<file path="config.mk">
export PLATFORM = asap7
export DESIGN_NAME = mac_accumulator
export DESIGN_NICKNAME = d
export VERILOG_FILES = /design/src/rtl/mac_accumulator.sv
export SDC_FILE = /design/constraint.sdc
export NUM_CORES = 1
export LEC_CHECK = 0
export BUFFER_PORTS_ARGS = -buffer_cell BUFx2_ASAP7_75t_R
export CAP_MARGIN = 20
export CORE_MARGIN = 1
export CORE_UTILIZATION = 52
export CORNER = BC
export CTS_CLUSTER_SIZE = 10
export DETAILED_ROUTE_END_ITERATION = 7
export PLACE_DENSITY = 0.78
export SLEW_MARGIN = 15
export SYNTH_ARGS = -nofsm -noshare
export SYNTH_HDL_FRONTEND = slang
export SYNTH_SLANG_ARGS = --single-unit
</file>
<file path="constraint.sdc">
# times in ps, capacitances in fF
create_clock -name clk -period 240 [get_ports clk]
set_input_delay 12 -clock clk [delete_from_list [all_inputs] [get_ports clk]]
set_output_delay 12 -clock clk [all_outputs]
set_load 0.5 [all_outputs]
</file>
<file path="src/rtl/mac_accumulator.sv">
// mac_accumulator: sums N_TERMS unsigned 8-bit products from the array
// multiplier into an ACC_W-bit dot product. Products come in on a
// valid/ready handshake. The finished sum goes out on its own valid/ready
// handshake, together with a sticky overflow flag.
//
// Optional feature: define MAC_ACC_SATURATE_EN to clamp the accumulator to
// all-ones on overflow. When it is undefined, the accumulator wraps modulo
// 2^ACC_W. In both builds ovf is set on overflow.
module mac_accumulator #(
    parameter int ACC_W   = 16,
    parameter int N_TERMS = 8
) (
    input  logic             clk,
    input  logic             rst_n,
    input  logic             start,
    input  logic [7:0]       prod,
    input  logic             prod_valid,
    output logic             prod_ready,
    output logic [ACC_W-1:0] acc_out,
    output logic             out_valid,
    input  logic             out_ready,
    output logic             busy,
    output logic             ovf
);

    typedef enum logic [1:0] {
        IDLE  = 2'd0,
        ACCUM = 2'd1,
        DONE  = 2'd2
    } state_t;

    // Count value seen just before the edge that accepts the final product
    localparam logic [7:0] LAST_CNT = 8'(N_TERMS - 1);

    state_t             state_q, state_d;
    logic [ACC_W-1:0]   acc_q, acc_d;
    logic [7:0]         cnt_q, cnt_d;
    logic               ovf_q, ovf_d;

    logic               xfer;
    logic [ACC_W:0]     sum;

    // A transfer can only happen in ACCUM, because prod_ready depends on state alone
    assign xfer = (state_q == ACCUM) && prod_valid;

    // The extra top bit of the sum catches the carry out of the accumulator
    assign sum = {1'b0, acc_q} + {{(ACC_W - 7){1'b0}}, prod};

    // State register
    always_ff @(posedge clk or negedge rst_n) begin
        if (!rst_n) begin
            state_q <= IDLE;
        end else begin
            state_q <= state_d;
        end
    end

    // Next-state logic: start is only honoured in IDLE; DONE waits for the consumer
    always_comb begin
        state_d = state_q;
        case (state_q)
            IDLE: begin
                if (start) begin
                    state_d = ACCUM;
                end
            end
            ACCUM: begin
                if (xfer && (cnt_q == LAST_CNT)) begin
                    state_d = DONE;
                end
            end
            DONE: begin
                if (out_ready) begin
                    state_d = IDLE;
                end
            end
            default: state_d = IDLE;
        endcase
    end

    // Outputs are decoded from registered state only, so prod never reaches acc_out combinationally
    always_comb begin
        prod_ready = (state_q == ACCUM);
        out_valid  = (state_q == DONE);
        busy       = (state_q == ACCUM) || (state_q == DONE);
        acc_out    = acc_q;
        ovf        = ovf_q;
    end

    // Datapath next values: clear on start; accumulate, count and flag overflow on each transfer
    always_comb begin
        acc_d = acc_q;
        cnt_d = cnt_q;
        ovf_d = ovf_q;
        if (state_q == IDLE) begin
            if (start) begin
                acc_d = '0;
                cnt_d = '0;
                ovf_d = 1'b0;
            end
        end else if (xfer) begin
            cnt_d = cnt_q + 8'd1;
            ovf_d = ovf_q | sum[ACC_W];
`ifdef MAC_ACC_SATURATE_EN
            acc_d = sum[ACC_W] ? {ACC_W{1'b1}} : sum[ACC_W-1:0];
`else
            acc_d = sum[ACC_W-1:0];
`endif
        end
    end

    // Datapath registers: a reset discards any partial sum
    always_ff @(posedge clk or negedge rst_n) begin
        if (!rst_n) begin
            acc_q <= '0;
            cnt_q <= '0;
            ovf_q <= 1'b0;
        end else begin
            acc_q <= acc_d;
            cnt_q <= cnt_d;
            ovf_q <= ovf_d;
        end
    end

endmodule

</file>
# Word-level counts from Yosys, hierarchy flattened
# Index checks and enable logic that the tools add are counted.
# word_totals
regBits,27
out_inout_bits,20
wordCells,33
# classes
n_addsub,2
eq_ne,6
muxes,13
bitwise_logic,1
n_reduce_logical,7
# ops
op,n
$mux 16,3
$mux 8,3
$add 16x8->17,1
$add 8x1->8 const B,1
$eq 8x3->1 const B,1
$mux 2,3
$pmux 2 s3,1
$ne 2x1->1 const B,2
$mux 1,3
$reduce_and 3->1,1
$eq 2x1->1 const B,1
$eq 2x2->1 const B,1
$logic_and 1x1->1,2
$logic_not 2->1,1
$ne 2x2->1 const B,1
$reduce_and 2->1,1
$reduce_bool 2->1,1
$logic_or 1x1->1,1
$or 1x1->1,1

# Depth between registers and ports, before layout
# Gate-level depths: netlist of the first run.
# depth
ltp_word,5
mapped_depth,9
ltp_nobuf,9

# Worst setup path before layout of the first run
# No wires, ideal clock.
# synth_path
kind,register to register
start,reg state_q[0]
end,reg cnt_q[7]
setup_ps,14.6
arrival_time_ps,230.0
required_time_ps,225.4
path_slack_ps,-4.6
stages_incl_launch_ff,8
cell_sequence,DFFASRHQNx1 > NAND3x2 > OA31x2 > OR5x1 > OR3x1 > OR2x2 > XOR2x2 > AND2x4
# synth_between
elab_chain_len,4
word_cells_on_any_way,7
cone_classes,2 x eq/ne; 1 x mux; 4 x reduce/logical
# synth_lines
element,line_no,text
"start, declared",35,"state_t state_q, state_d;"
"start signal, assigned",54,state_q <= state_d;
$eq 2x1->1,44,assign xfer = (state_q == ACCUM) && prod_valid;
$logic_and 1x1->1,44,
$reduce_bool 2->1 (no line),--,
$reduce_and 2->1 (no line),--,
"end signal, assigned",120,cnt_q <= cnt_d;
"end, declared",37,"logic [7:0] cnt_q, cnt_d;"
# Parallel ways exist; a longest one is shown, timed or not.
# A chain may end at the register's enable or synchronous reset.

# Worst setup path after layout of the first run
# layout_path
start,reg acc_q[0] (netlist: acc_out[0])
end,reg acc_q[8] (netlist: acc_out[8])
# layout_between
elab_chain_len,3
# layout_lines
element,line_no,text
"start, declared",36,"logic [ACC_W-1:0] acc_q, acc_d;"
"start signal, assigned",115,acc_q <= '0;
"start signal, assigned",119,acc_q <= acc_d;
$add 16x8->17,47,"assign sum = {1'b0, acc_q} + {{(ACC_W - 7){1'b0}}, prod};"
$mux 16,101,end else if (xfer) begin
$mux 16,95,if (state_q == IDLE) begin
# Every way passes these cells. The select of a mux whose other input is x is not followed.

==> results by group, run 1 <==
Flow run
  – Max-capacitance violation count: 0

Worst hold path
  – Kind of path behind the tightest hold check: input pin to flip-flop
  – Worst hold path stage count: 4

Die
  – Die outline width: 9.24 um
  – Row cnt: 26
  – Initial Util: 54.0%
  – Die Y-Extent: 9.24 um
  – Die outline area: 85.3 um^2
  – Top-level I/O count: 33
  – Area of the core: 50.4 um^2

Finish
  – Fraction of layout instances using a drive strength above 1: 37.2%
  – Final instance area: 33.7 um^2
  – Final design utilization: 66.7%
  – Final #Nets: 292
  – Area added between synthesis and finish: 23.6%
  – Count of antenna diodes in the layout: 0

Timing
  – RSZ-0062 raised after global routing: false
  – Setup TNS: 0 ps
  – Post-route clock period utilization: 96.9%
  – Worst Hold Margin: 2.29 ps
  – Headroom to the max-slew limit: 70.6%
  – Max Clk Rate: 4300 MHz
  – Max-slew violation count: 0
  – Final setup viols: 0
  – Setup skew after layout: 3.69 ps
  – Final min period: 233 ps
  – Final Hold Viols: 0
  – Slew at the pin closest to its max-slew limit: 94.0 ps

CTS
  – Root buffer cell: BUFx2_ASAP7_75t_R
  – Clock transition time at the flip-flop clock pins of the worst setup and hold paths: 33 ps
  – CTS tree: done
  – TritonCTS Buffers: 3
  – Maximum level of the CTS H-tree: 1
  – Number of sinks handled by clock tree synthesis: 27
  – Clock latency on the worst-skew pair: 37 ps
  – Longest Clk Path Bufs: 2

Critical path
  – Biggest fanout along the worst timing path: 4
  – Endpoint kind of the worst setup timing path: flip-flop
  – WP data arrival: 257 ps
  – Worst Reg-to-Reg Cells: 9
  – Class of the most critical setup path: flip-flop to flip-flop
  – Type of origin of the critical path: flip-flop
  – CP required: 265 ps

Synth
  – Netlist Area Pre-Place: 27.2 um^2
  – Share of flip-flops with an asynchronous set or reset after synthesis: 100%
  – Dominant combinational cell family by area after synthesis: compound AO/OA/AOI/OAI gates
  – Most frequent cell after synthesis: INVx1_ASAP7_75t_R
  – Simple-gate area share of the yosys netlist: 22.8%
  – Complex-gate fraction of the synthesized area: 24.7%
  – Number of synthesized register bits: 27
  – Cell taking the most area after synthesis: DFFASRHQNx1_ASAP7_75t_R
  – Adder-Cell Fraction of Synth Area: 2.19%
  – Share of the yosys chip area belonging to registers: 37.6%
  – Ys flop type: DFFASRHQNx1_ASAP7_75t_R
  – YS warnings: 1
  – XOR/XNOR Fraction of Synth Area: 5.89%
  – Mean Syn Cell Area: 0.135 um^2
  – Number of distinct library cells after synthesis: 33
  – Synth top cells by count: 33 x INVx1_ASAP7_75t_R, 27 x DFFASRHQNx1_ASAP7_75t_R, 15 x AND3x1_ASAP7_75t_R
  – Share of Yosys cell area claimed by the top area cell type: 37.6%
  – Largest cells by area after synthesis: DFFASRHQNx1_ASAP7_75t_R 38%, INVx1_ASAP7_75t_R 5.3%, AND3x1_ASAP7_75t_R 4.8%
  – Post-synthesis instance total: 202

GRT
  – Maximum number of pins on one net before global-route repair: 28
  – Total track usage: 7.08%
  – Global-route wire length before repair: 800 um
  – Via count of the first global-routing pass: 1852
  – Overflow left after global routing: 0

Detailed routing
  – Drt initial violations: 27
  – Wire per inst: 1.49 um
  – Total Wirelength: 489 um
  – Final routed DRC violation total: 0
  – First-pass iteration count of the detailed router: 3
  – Via-per-instance ratio: 6.22
  – Vias post-DR: 2048
  – Number of nets with antenna violations after routing: 0

Placed design
  – DP Area: 32.6 um^2
  – Number of buffer cells added on primary ports: 32
  – Detailed placement HPWL: 387 um
  – Gpl congestion: 0.513

Power and ir drop
  – Power per standard cell area: 27900 mW/mm^2
  – Worst IR drop on VDD: 0.00501 V
  – Static power due to leakage: 0.0172 uW

Status
  – Result of the run: complete, no violations
[stage by stage]
step                power, uW  setup WS [ps]  std cells
global route              976          0.273        329
CTS                       940           5.53        328
finish                    939           7.35        329
global placement          853           4.19        316
floorplan                 737           1.11        228
detailed placement        858           1.29        316
[registers in the layout (all words and copies together), names as in the netlist]
name and cells:
ovf 1, acc_out 16, cnt_q 8, state_q 2
[final timing paths]
kind	start	end	slack (ps)
max reg2reg	acc_out[0]	acc_out[8]	7
min reg2reg	ovf	ovf	40
max in group asynchronous	rst_n	acc_out[9]	211
min	prod[7]	acc_out[7]	2
max	acc_out[0]	acc_out[8]	7
min in group asynchronous	rst_n	cnt_q[5]	3
[final cells by class]
type,count,area [um^2]
tie,27,1.18
sequential,27,10.2
timing repair buffer,49,3.73
inverter,33,1.44
fill,290,16.8
clock buffer,4,0.292
multi-input combinational,137,15.3
tap,52,1.52
[where the power goes]
part	switching (uW)	total [uW]	leakage, uW	internal, uW
clock network	49.6	72.1	0.000174	22.5
logic	279	577	0.0141	298
registers	68.0	290	0.00295	222
total	397	939	0.0172	543
[repair_timing]
| item | CTS | global route |
|---|---|---|
| hold buffers | 6 | 0 |
| setup endpoints to repair | 5 | 3 |
| setup buffers | 1 | 1 |
| endpoints found under the hold margin | 30 | 0 |
| gates cloned | 1 | 0 |
| pin swaps | 1 | 3 |
| gates resized for setup | 0 | 0 |
[kinds of logic (layout without fill, tap and decap cells)]
kind of cell	count (synthesis)	after routing
AND/OR/NAND/NOR	67	67
AO/OA/AOI/OAI	55	56
buffers and inverters	38	86
flip-flops	27	27
XOR/XNOR	10	10
adder cells (fa/ha/maj)	4	4
other	1	27
[layout by cell type (no fill, tap or decap), types with 3 or more instances in the layout]
master / n
OA211x2_ASAP7_75t_R: 7
AND2x2_ASAP7_75t_R: 10
AND3x1_ASAP7_75t_R: 15
TIEHIx1_ASAP7_75t_R: 27
NAND2x1_ASAP7_75t_R: 13
OR2x2_ASAP7_75t_R: 8
OR3x1_ASAP7_75t_R: 11
MAJx2_ASAP7_75t_R: 3
AO22x1_ASAP7_75t_R: 4
NOR2x1_ASAP7_75t_R: 3
AO21x1_ASAP7_75t_R: 10
AOI21x1_ASAP7_75t_R: 8
OAI21x1_ASAP7_75t_R: 10
INVx1_ASAP7_75t_R: 33
DFFASRHQNx1_ASAP7_75t_R: 27
XNOR2x2_ASAP7_75t_R: 8
BUFx3_ASAP7_75t_R: 11
OA21x2_ASAP7_75t_R: 6
BUFx2_ASAP7_75t_R: 42
[critical path: stages (launching register included)]
cell	delay, ps
DFFASRHQNx1_ASAP7_75t_R	50
INVx1_ASAP7_75t_R	11
AND2x2_ASAP7_75t_R	18
FAx1_ASAP7_75t_R	22
MAJx2_ASAP7_75t_R	26
MAJx2_ASAP7_75t_R	21
OAI21x1_ASAP7_75t_R	15
AO21x1_ASAP7_75t_R	23
OA211x2_ASAP7_75t_R	25
NOR2x1_ASAP7_75t_R	8
[layer usage]
layer	vias to the layer above	track usage, %	wire length, um
M1	809	-	-
M2	1117	15.6	181
M3	101	14.4	249
M4	21	2.14	42
M5	0	2.14	15
M6	0	0	0
M7	-	0	0
(Power assumes the default switching activity.)
==> run 2, diff against run 1 <==
- ABC_AREA: not set -> 1
- CORE_ASPECT_RATIO: not set -> 1.4
==> run 2 against run 1 <==
Total power up 11%. Die area up 7.9%. Via count up 4.6%. Combinational power up 10%. Flip-flop and latch count unchanged. Non-clock buffer count down 8. Largest power group unchanged. Highest routed layer unchanged.
==> results by group, run 2 <==
Synth
  – Share of the yosys chip area belonging to registers: 34.3% (-3.3 points)
  – Mean Syn Cell Area: 0.125 um^2 (-7.4%)
  – Netlist Area Pre-Place: 29.8 um^2 (+9.5%)
  – Share of flip-flops with an asynchronous set or reset after synthesis: 100% (unchanged)
  – Share of Yosys cell area claimed by the top area cell type: 34.3% (-3.3 points)
  – Synth top cells by count: 44 x INVx1_ASAP7_75t_R, 27 x DFFASRHQNx1_ASAP7_75t_R, 26 x NAND2x1_ASAP7_75t_R
  – Number of distinct library cells after synthesis: 30 (-9.1%)
  – YS warnings: 1 (unchanged)
  – Most frequent cell after synthesis: INVx1_ASAP7_75t_R
  – Largest cells by area after synthesis: DFFASRHQNx1_ASAP7_75t_R 34%, OAI21x1_ASAP7_75t_R 7.8%, NAND2x1_ASAP7_75t_R 7.6%
  – Ys flop type: DFFASRHQNx1_ASAP7_75t_R
  – Post-synthesis instance total: 239 (+18%)
  – Number of synthesized register bits: 27 (unchanged)
  – Cell taking the most area after synthesis: DFFASRHQNx1_ASAP7_75t_R

Power and ir drop
  – Static power due to leakage: 0.0181 uW (+5.6%)
  – Worst IR drop on VDD: 0.00513 V (+2.3%)
  – Total power of the final layout: 1040 uW (+11%)
  – Power per standard cell area: 28800 mW/mm^2 (+3.3%)

GRT
  – Global-route wire length before repair: 918 um (+15%)
  – Maximum number of pins on one net before global-route repair: 28 (unchanged)
  – Via count of the first global-routing pass: 2174 (+17%)
  – Overflow left after global routing: 0 (unchanged)
  – Total track usage: 7.73% (+0.65 points)

Detailed routing
  – Number of nets with antenna violations after routing: 0 (unchanged)
  – First-pass iteration count of the detailed router: 2 (-1)
  – Wire per inst: 1.49 um (about the same)
  – Final routed DRC violation total: 0 (unchanged)
  – Vias post-DR: 2142 (+4.6%)
  – Total Wirelength: 553 um (+13%)
  – Via-per-instance ratio: 5.76 (-7.5%)
  – Drt initial violations: 26 (-3.7%)

Critical path
  – Reg2reg start: acc_out[1]
  – Worst reg-to-reg setup slack: 20 ps (+13 ps)
  – WP data arrival: 246 ps (-12 ps)
  – Worst Reg-to-Reg Cells: 9 (unchanged)
  – Critical register-to-register path endpoint: acc_out[8]
  – Class of the most critical setup path: flip-flop to flip-flop
  – CP required: 266 ps (about the same)
  – Worst Setup EP: acc_out[8]
  – Endpoint kind of the worst setup timing path: flip-flop
  – Biggest fanout along the worst timing path: 4 (unchanged)
  – Launch point of the worst path: acc_out[1]
  – Type of origin of the critical path: flip-flop

Die
  – Die outline width: 8.40 um (-9.1%)
  – Row cnt: 32 (+23%)
  – Initial Util: 54.2% (+0.17 points)
  – Die outline area: 92.1 um^2 (+7.9%)
  – Area of the core: 55.1 um^2 (+9.2%)
  – Die Y-Extent: 11.0 um (+19%)
  – Top-level I/O count: 33 (unchanged)

Finish
  – Layout fillers: 344 (+19%)
  – Final design utilization: 65.7% (-1.0 points)
  – Most frequent standard cell in the layout excluding fill and tap cells: INVx1_ASAP7_75t_R
  – Final Non-Filler Cells: 372 (+13%)
  – Count of antenna diodes in the layout: 0 (unchanged)
  – Area added between synthesis and finish: 21.3%
  – Final #Nets: 323 (+11%)
  – Commonest cells after routing, fill and taps aside: 44 x INVx1_ASAP7_75t_R, 41 x BUFx2_ASAP7_75t_R, 27 x DFFASRHQNx1_ASAP7_75t_R, 27 x TIEHIx1_ASAP7_75t_R, 26 x NAND2x1_ASAP7_75t_R
  – Number of flip-flops under the largest register name: 16 (unchanged)
  – Fraction of layout instances using a drive strength above 1: 28.2% (-8.9 points)

Timing
  – Final Hold Viols: 0 (unchanged)
  – Max-slew violation count: 0 (unchanged)
  – Final setup viols: 0 (unchanged)
  – Slew at the pin closest to its max-slew limit: 88.1 ps (-5.97 ps)
  – Post-route clock period utilization: 91.7% (-5.3 points)
  – Final min period: 220 ps (-12.6 ps)
  – Setup skew after layout: 3.53 ps (-0.165 ps)
  – Max Clk Rate: 4540 MHz (+5.7%)
  – Worst Hold Margin: 3.01 ps (+0.713 ps)
  – RSZ-0062 raised after global routing: false
  – Headroom to the max-slew limit: 72.5% (+1.9 points)
  – Setup TNS: 0 ps (unchanged)

CTS
  – # resized after CTS: 0 (unchanged)
  – Root buffer cell: BUFx2_ASAP7_75t_R
  – Longest Clk Path Bufs: 2 (unchanged)
  – Clock transition time at the flip-flop clock pins of the worst setup and hold paths: 36 ps (+3 ps)
  – CTS tree: done
  – Clock latency on the worst-skew pair: 39 ps (+2 ps)
  – Maximum level of the CTS H-tree: 1 (unchanged)
  – Number of sinks handled by clock tree synthesis: 27 (unchanged)
  – TritonCTS Buffers: 3 (unchanged)

Placed design
  – Detailed placement HPWL: 456 um (+18%)
  – Number of instances in the placed design: 362 (+15%)
  – Gpl congestion: 0.565 (+10%)
  – Number of buffer cells added on primary ports: 32 (unchanged)

Status
  – Result of the run: complete, no violations

Flow run
  – Max-capacitance violation count: 0 (unchanged)

Worst hold path
  – Kind of path behind the tightest hold check: input pin to asynchronous set/reset pin
==> run 2: kinds of logic (layout without fill, tap and decap cells) <==
logic type	Yosys count	count (layout)	synth area share, %
buf+inv	50	93	7.72
compound gates	57	57	21.7
xor+xnor	11	11	5.91
flops	27	27	34.3
other cells	1	27	0.147
simple gates	92	92	29.5
fa+ha+maj	1	1	0.684
==> run 2: worst min-delay path by stage <==
| stage | startpoint | end | slack [ps] | depth (start not counted) |
|---|---|---|---|---|
| floorplan | rst_n | acc_out[0] | -5 | 0 |
| global placement | rst_n | acc_out[15] | 29 | 1 |
| detailed placement | rst_n | acc_out[15] | 29 | 1 |
| CTS | rst_n | cnt_q[4] | 5 | 3 |
| global route | rst_n | acc_out[15] | 4 | 3 |
| finish | rst_n | acc_out[15] | 3 | 3 |
==> run 2: final cells by class <==
class | count | area (um^2) | share of cell area [%]
clock buffer | 4 | 0.452 | 1.25
inverter | 48 | 2.16 | 5.97
sequential | 27 | 10.2 | 28.3
tie | 27 | 1.18 | 3.26
tap | 64 | 1.87 | 5.16
multi-input combinational | 161 | 17.2 | 47.7
timing repair buffer | 41 | 3.03 | 8.38
==> run 2: worst max-delay path: stages, from the launching register on <==
cell                     delay [ps]
DFFASRHQNx1_ASAP7_75t_R          50
INVx1_ASAP7_75t_R                21
FAx1_ASAP7_75t_R                 38
NOR2x1_ASAP7_75t_R               21
OAI21x1_ASAP7_75t_R              16
INVx1_ASAP7_75t_R                12
NAND2x1_ASAP7_75t_R              10
NAND2x1_ASAP7_75t_R               9
XOR2x2_ASAP7_75t_R               21
OAI22x1_ASAP7_75t_R               8
==> run 2: report_power, final <==
| part | leakage [uW] | total (uW) | switching, uW | internal [uW] |
|---|---|---|---|---|
| registers | 0.00294 | 306 | 75.2 | 231 |
| logic | 0.0148 | 637 | 356 | 281 |
| clock network | 0.000359 | 100 | 54.2 | 45.8 |
==> run 2: repair_timing <==
action	CTS	global route
endpoints found under the setup margin	0	0
hold endpoints to repair	30	0
setup buffers	0	0
hold buffers	6	0
==> run 2: through the flow <==
step	area (um^2)	worst slack (ps)
after floorplan	31.0	33.0
after global placement	35.3	28.1
after detailed placement	35.3	25.7
after CTS	36.2	20.2
after global routing	36.2	13.2
final	36.2	19.9
==> run 2: metal layers <==
layer  vias up  global-route usage, %  routed length (um)
M4          26                   1.81                  40
M1         868                      -                   -
M2        1156                   14.4                 170
M6           0                      0                   0
M5           0                   2.09                  18
M7           -                      0                   0
M3          92                   18.7                 323
==> run 3, diff against run 2 <==
- CORE_ASPECT_RATIO: 1.4 -> not set
==> run 3 against run 2 <==
Setup slack lost 3.3 ps. Final cell count shrank 2.4%. Register-to-register slack lost 3 ps. Sequential power is essentially flat. Sequential share of layout area grew 0.13 points. Global-route usage shrank 0.10 points. Highest routed layer unchanged. Core utilization grew 0.11 points. Cell area shrank 0.44%. Maximum frequency shrank 1.5%. Non-clock buffer count grew 1. Critical endpoint unchanged. Routed wire length shrank 2.4%. Hold slack lost 0.61 ps.
==> results by group, run 3 (synthesis results as in run 2) <==
Finish
  – Area of combinational cells with multiple inputs: 17.2 um^2 (unchanged)
  – Area added between synthesis and finish: 20.7%
  – Count of antenna diodes in the layout: 0 (unchanged)
  – Final design utilization: 65.8% (+0.11 points)
  – Reg area: 10.2 um^2 (unchanged)
  – Number of flip-flops under the largest register name: 16 (unchanged)
  – Layout fillers: 331 (-3.8%)
  – Fraction of layout instances using a drive strength above 1: 28.5% (+0.23 points)
  – Most frequent standard cell in the layout excluding fill and tap cells: INVx1_ASAP7_75t_R
  – Final #Nets: 324 (+0.31%)
  – Commonest cells after routing, fill and taps aside: 44 x INVx1_ASAP7_75t_R, 42 x BUFx2_ASAP7_75t_R, 27 x DFFASRHQNx1_ASAP7_75t_R, 27 x TIEHIx1_ASAP7_75t_R, 26 x NAND2x1_ASAP7_75t_R

GRT
  – Via count of the first global-routing pass: 2106 (-3.1%)
  – Maximum number of pins on one net before global-route repair: 28 (unchanged)
  – Total track usage: 7.63% (-0.10 points)
  – Overflow left after global routing: 0 (unchanged)
  – Global-route wire length before repair: 901 um (-1.9%)

Critical path
  – Worst Reg-to-Reg Cells: 9 (unchanged)
  – Critical register-to-register path endpoint: acc_out[8]
  – Class of the most critical setup path: flip-flop to flip-flop
  – WP data arrival: 248 ps (+3 ps)
  – Type of origin of the critical path: flip-flop
  – Reg2reg start: acc_out[1]
  – CP required: 265 ps (about the same)
  – Biggest fanout along the worst timing path: 4 (unchanged)
  – Worst reg-to-reg setup slack: 17 ps (-3 ps)
  – Endpoint kind of the worst setup timing path: flip-flop

Status
  – Result of the run: complete, no violations

Timing
  – Post-route clock period utilization: 93.0% (+1.4 points)
  – Final setup margin: 16.7 ps (-3.26 ps)
  – Max-slew violation count: 0 (unchanged)
  – Worst Hold Margin: 2.40 ps (-0.610 ps)
  – Final setup viols: 0 (unchanged)
  – Final Hold Viols: 0 (unchanged)
  – Headroom to the max-slew limit: 71.5% (-0.94 points)
  – Final min period: 223 ps (+3.26 ps)
  – Slew at the pin closest to its max-slew limit: 91.1 ps (+3.02 ps)
  – Max Clk Rate: 4480 MHz (-1.5%)
  – Setup TNS: 0 ps (unchanged)
  – RSZ-0062 raised after global routing: false
  – Setup skew after layout: 3.48 ps (-0.0421 ps)

Die
  – Initial Util: 54.5% (+0.33 points)
  – Die outline area: 91.7 um^2 (-0.46%)
  – Area of the core: 54.7 um^2 (-0.61%)
  – Die Y-Extent: 9.57 um (-13%)
  – Die outline width: 9.57 um (+14%)
  – Top-level I/O count: 33 (unchanged)
  – Row cnt: 27 (-16%)

CTS
  – Clock latency on the worst-skew pair: 39 ps (about the same)
  – Longest Clk Path Bufs: 2 (unchanged)
  – Root buffer cell: BUFx2_ASAP7_75t_R
  – Maximum level of the CTS H-tree: 1 (unchanged)
  – # resized after CTS: 0 (unchanged)
  – Clock transition time at the flip-flop clock pins of the worst setup and hold paths: 36 ps (about the same)
  – TritonCTS Buffers: 3 (unchanged)
  – Number of sinks handled by clock tree synthesis: 27 (unchanged)
  – CTS tree: done

Power and ir drop
  – Total power of the final layout: 1050 uW (+0.61%)
  – Share of power burned in combinational logic: 61.3% (+0.2 points)
  – Power per standard cell area: 29100 mW/mm^2 (+1.1%)
  – Worst IR drop on VDD: 0.00533 V (+4.0%)
  – Static power due to leakage: 0.0182 uW (+0.58%)
  – Sw Share: 46.3% (-0.24 points)
  – Share of total power in sequential cells: 29.1% (-0.2 points)
  – Switching pwr: 486 uW (about the same)
  – Clk pwr share: 9.6% (about the same)
  – Int Power: 564 uW (+1.1%)

Detailed routing
  – Vias post-DR: 2217 (+3.5%)
  – Total Wirelength: 540 um (-2.4%)
  – Final routed DRC violation total: 0 (unchanged)
  – First-pass iteration count of the detailed router: 2 (unchanged)
  – Wire per inst: 1.49 um (about the same)
  – Number of nets with antenna violations after routing: 0 (unchanged)
  – Drt initial violations: 38 (+46%)
  – Via-per-instance ratio: 6.11 (+6.1%)

Placed design
  – Number of buffer cells added on primary ports: 32 (unchanged)
  – Worst slack at placement: 22.5 ps (-3.23 ps)
  – Detailed placement HPWL: 433 um (-5.0%)
  – Gpl congestion: 0.532 (-5.7%)

Flow run
  – Max-capacitance violation count: 0 (unchanged)

Worst hold path
  – Kind of path behind the tightest hold check: input pin to asynchronous set/reset pin
[run 3: how the worst max path moves through the flow]
| stage | from | end | slack (ps) | depth (start not counted) |
|---|---|---|---|---|
| 3_5_place_dp | acc_out[1] | acc_out[8] | 23 | 9 |
| 4_1_cts | acc_out[1] | acc_out[8] | 17 | 9 |
| 2_1_floorplan | acc_out[1] | acc_out[8] | 33 | 9 |
| 3_3_place_gp | acc_out[1] | acc_out[8] | 26 | 9 |
| 6_report | acc_out[1] | acc_out[8] | 17 | 9 |
| 5_1_grt | acc_out[1] | acc_out[8] | 6 | 9 |
[run 3: what timing repair did]
| item | CTS | global route |
|---|---|---|
| hold buffers | 7 | 0 |
| setup buffers | 0 | 0 |
| endpoints found under the hold margin | 30 | 0 |
| endpoints found under the setup margin | 0 | 0 |
[run 3: per-stage QoR]
step                      instance area, um^2  instances
final                                    36.0        363
after global routing                     36.0        363
after CTS                                36.0        363
after detailed placement                 35.1        352
after global placement                   35.1        352
after floorplan                          31.0        265
[run 3: layer usage]
layer	GRT usage, %	vias up	wire [um]
M1	-	870	-
M2	17.3	1208	201
M3	16.0	118	272
M4	1.75	21	51
M5	1.92	0	14
M6	0	0	0
M7	0	-	0
[run 3: cell type report]
class / count / share of cell area [%]
inverter: 48 / 5.99
clock buffer: 4 / 1.26
multi-input combinational: 161 / 47.9
tap: 54 / 4.37
tie: 27 / 3.28
timing repair buffer: 42 / 8.79
sequential: 27 / 28.4
[run 3: worst max-delay path, cell delays in order, from the launching register on]
cell                     delay (ps)
DFFASRHQNx1_ASAP7_75t_R          50
INVx1_ASAP7_75t_R                21
FAx1_ASAP7_75t_R                 39
NOR2x1_ASAP7_75t_R               21
OAI21x1_ASAP7_75t_R              16
INVx1_ASAP7_75t_R                12
NAND2x1_ASAP7_75t_R              10
NAND2x1_ASAP7_75t_R               9
XOR2x2_ASAP7_75t_R               21
OAI22x1_ASAP7_75t_R               8
[run 3: power groups by stage]
stage	sequential (uW)	clock (uW)	combinational [uW]
floorplan	303	0	526
global placement	309	0	631
detailed placement	311	0	636
CTS	306	100	644
global route	310	105	672
finish	305	101	643
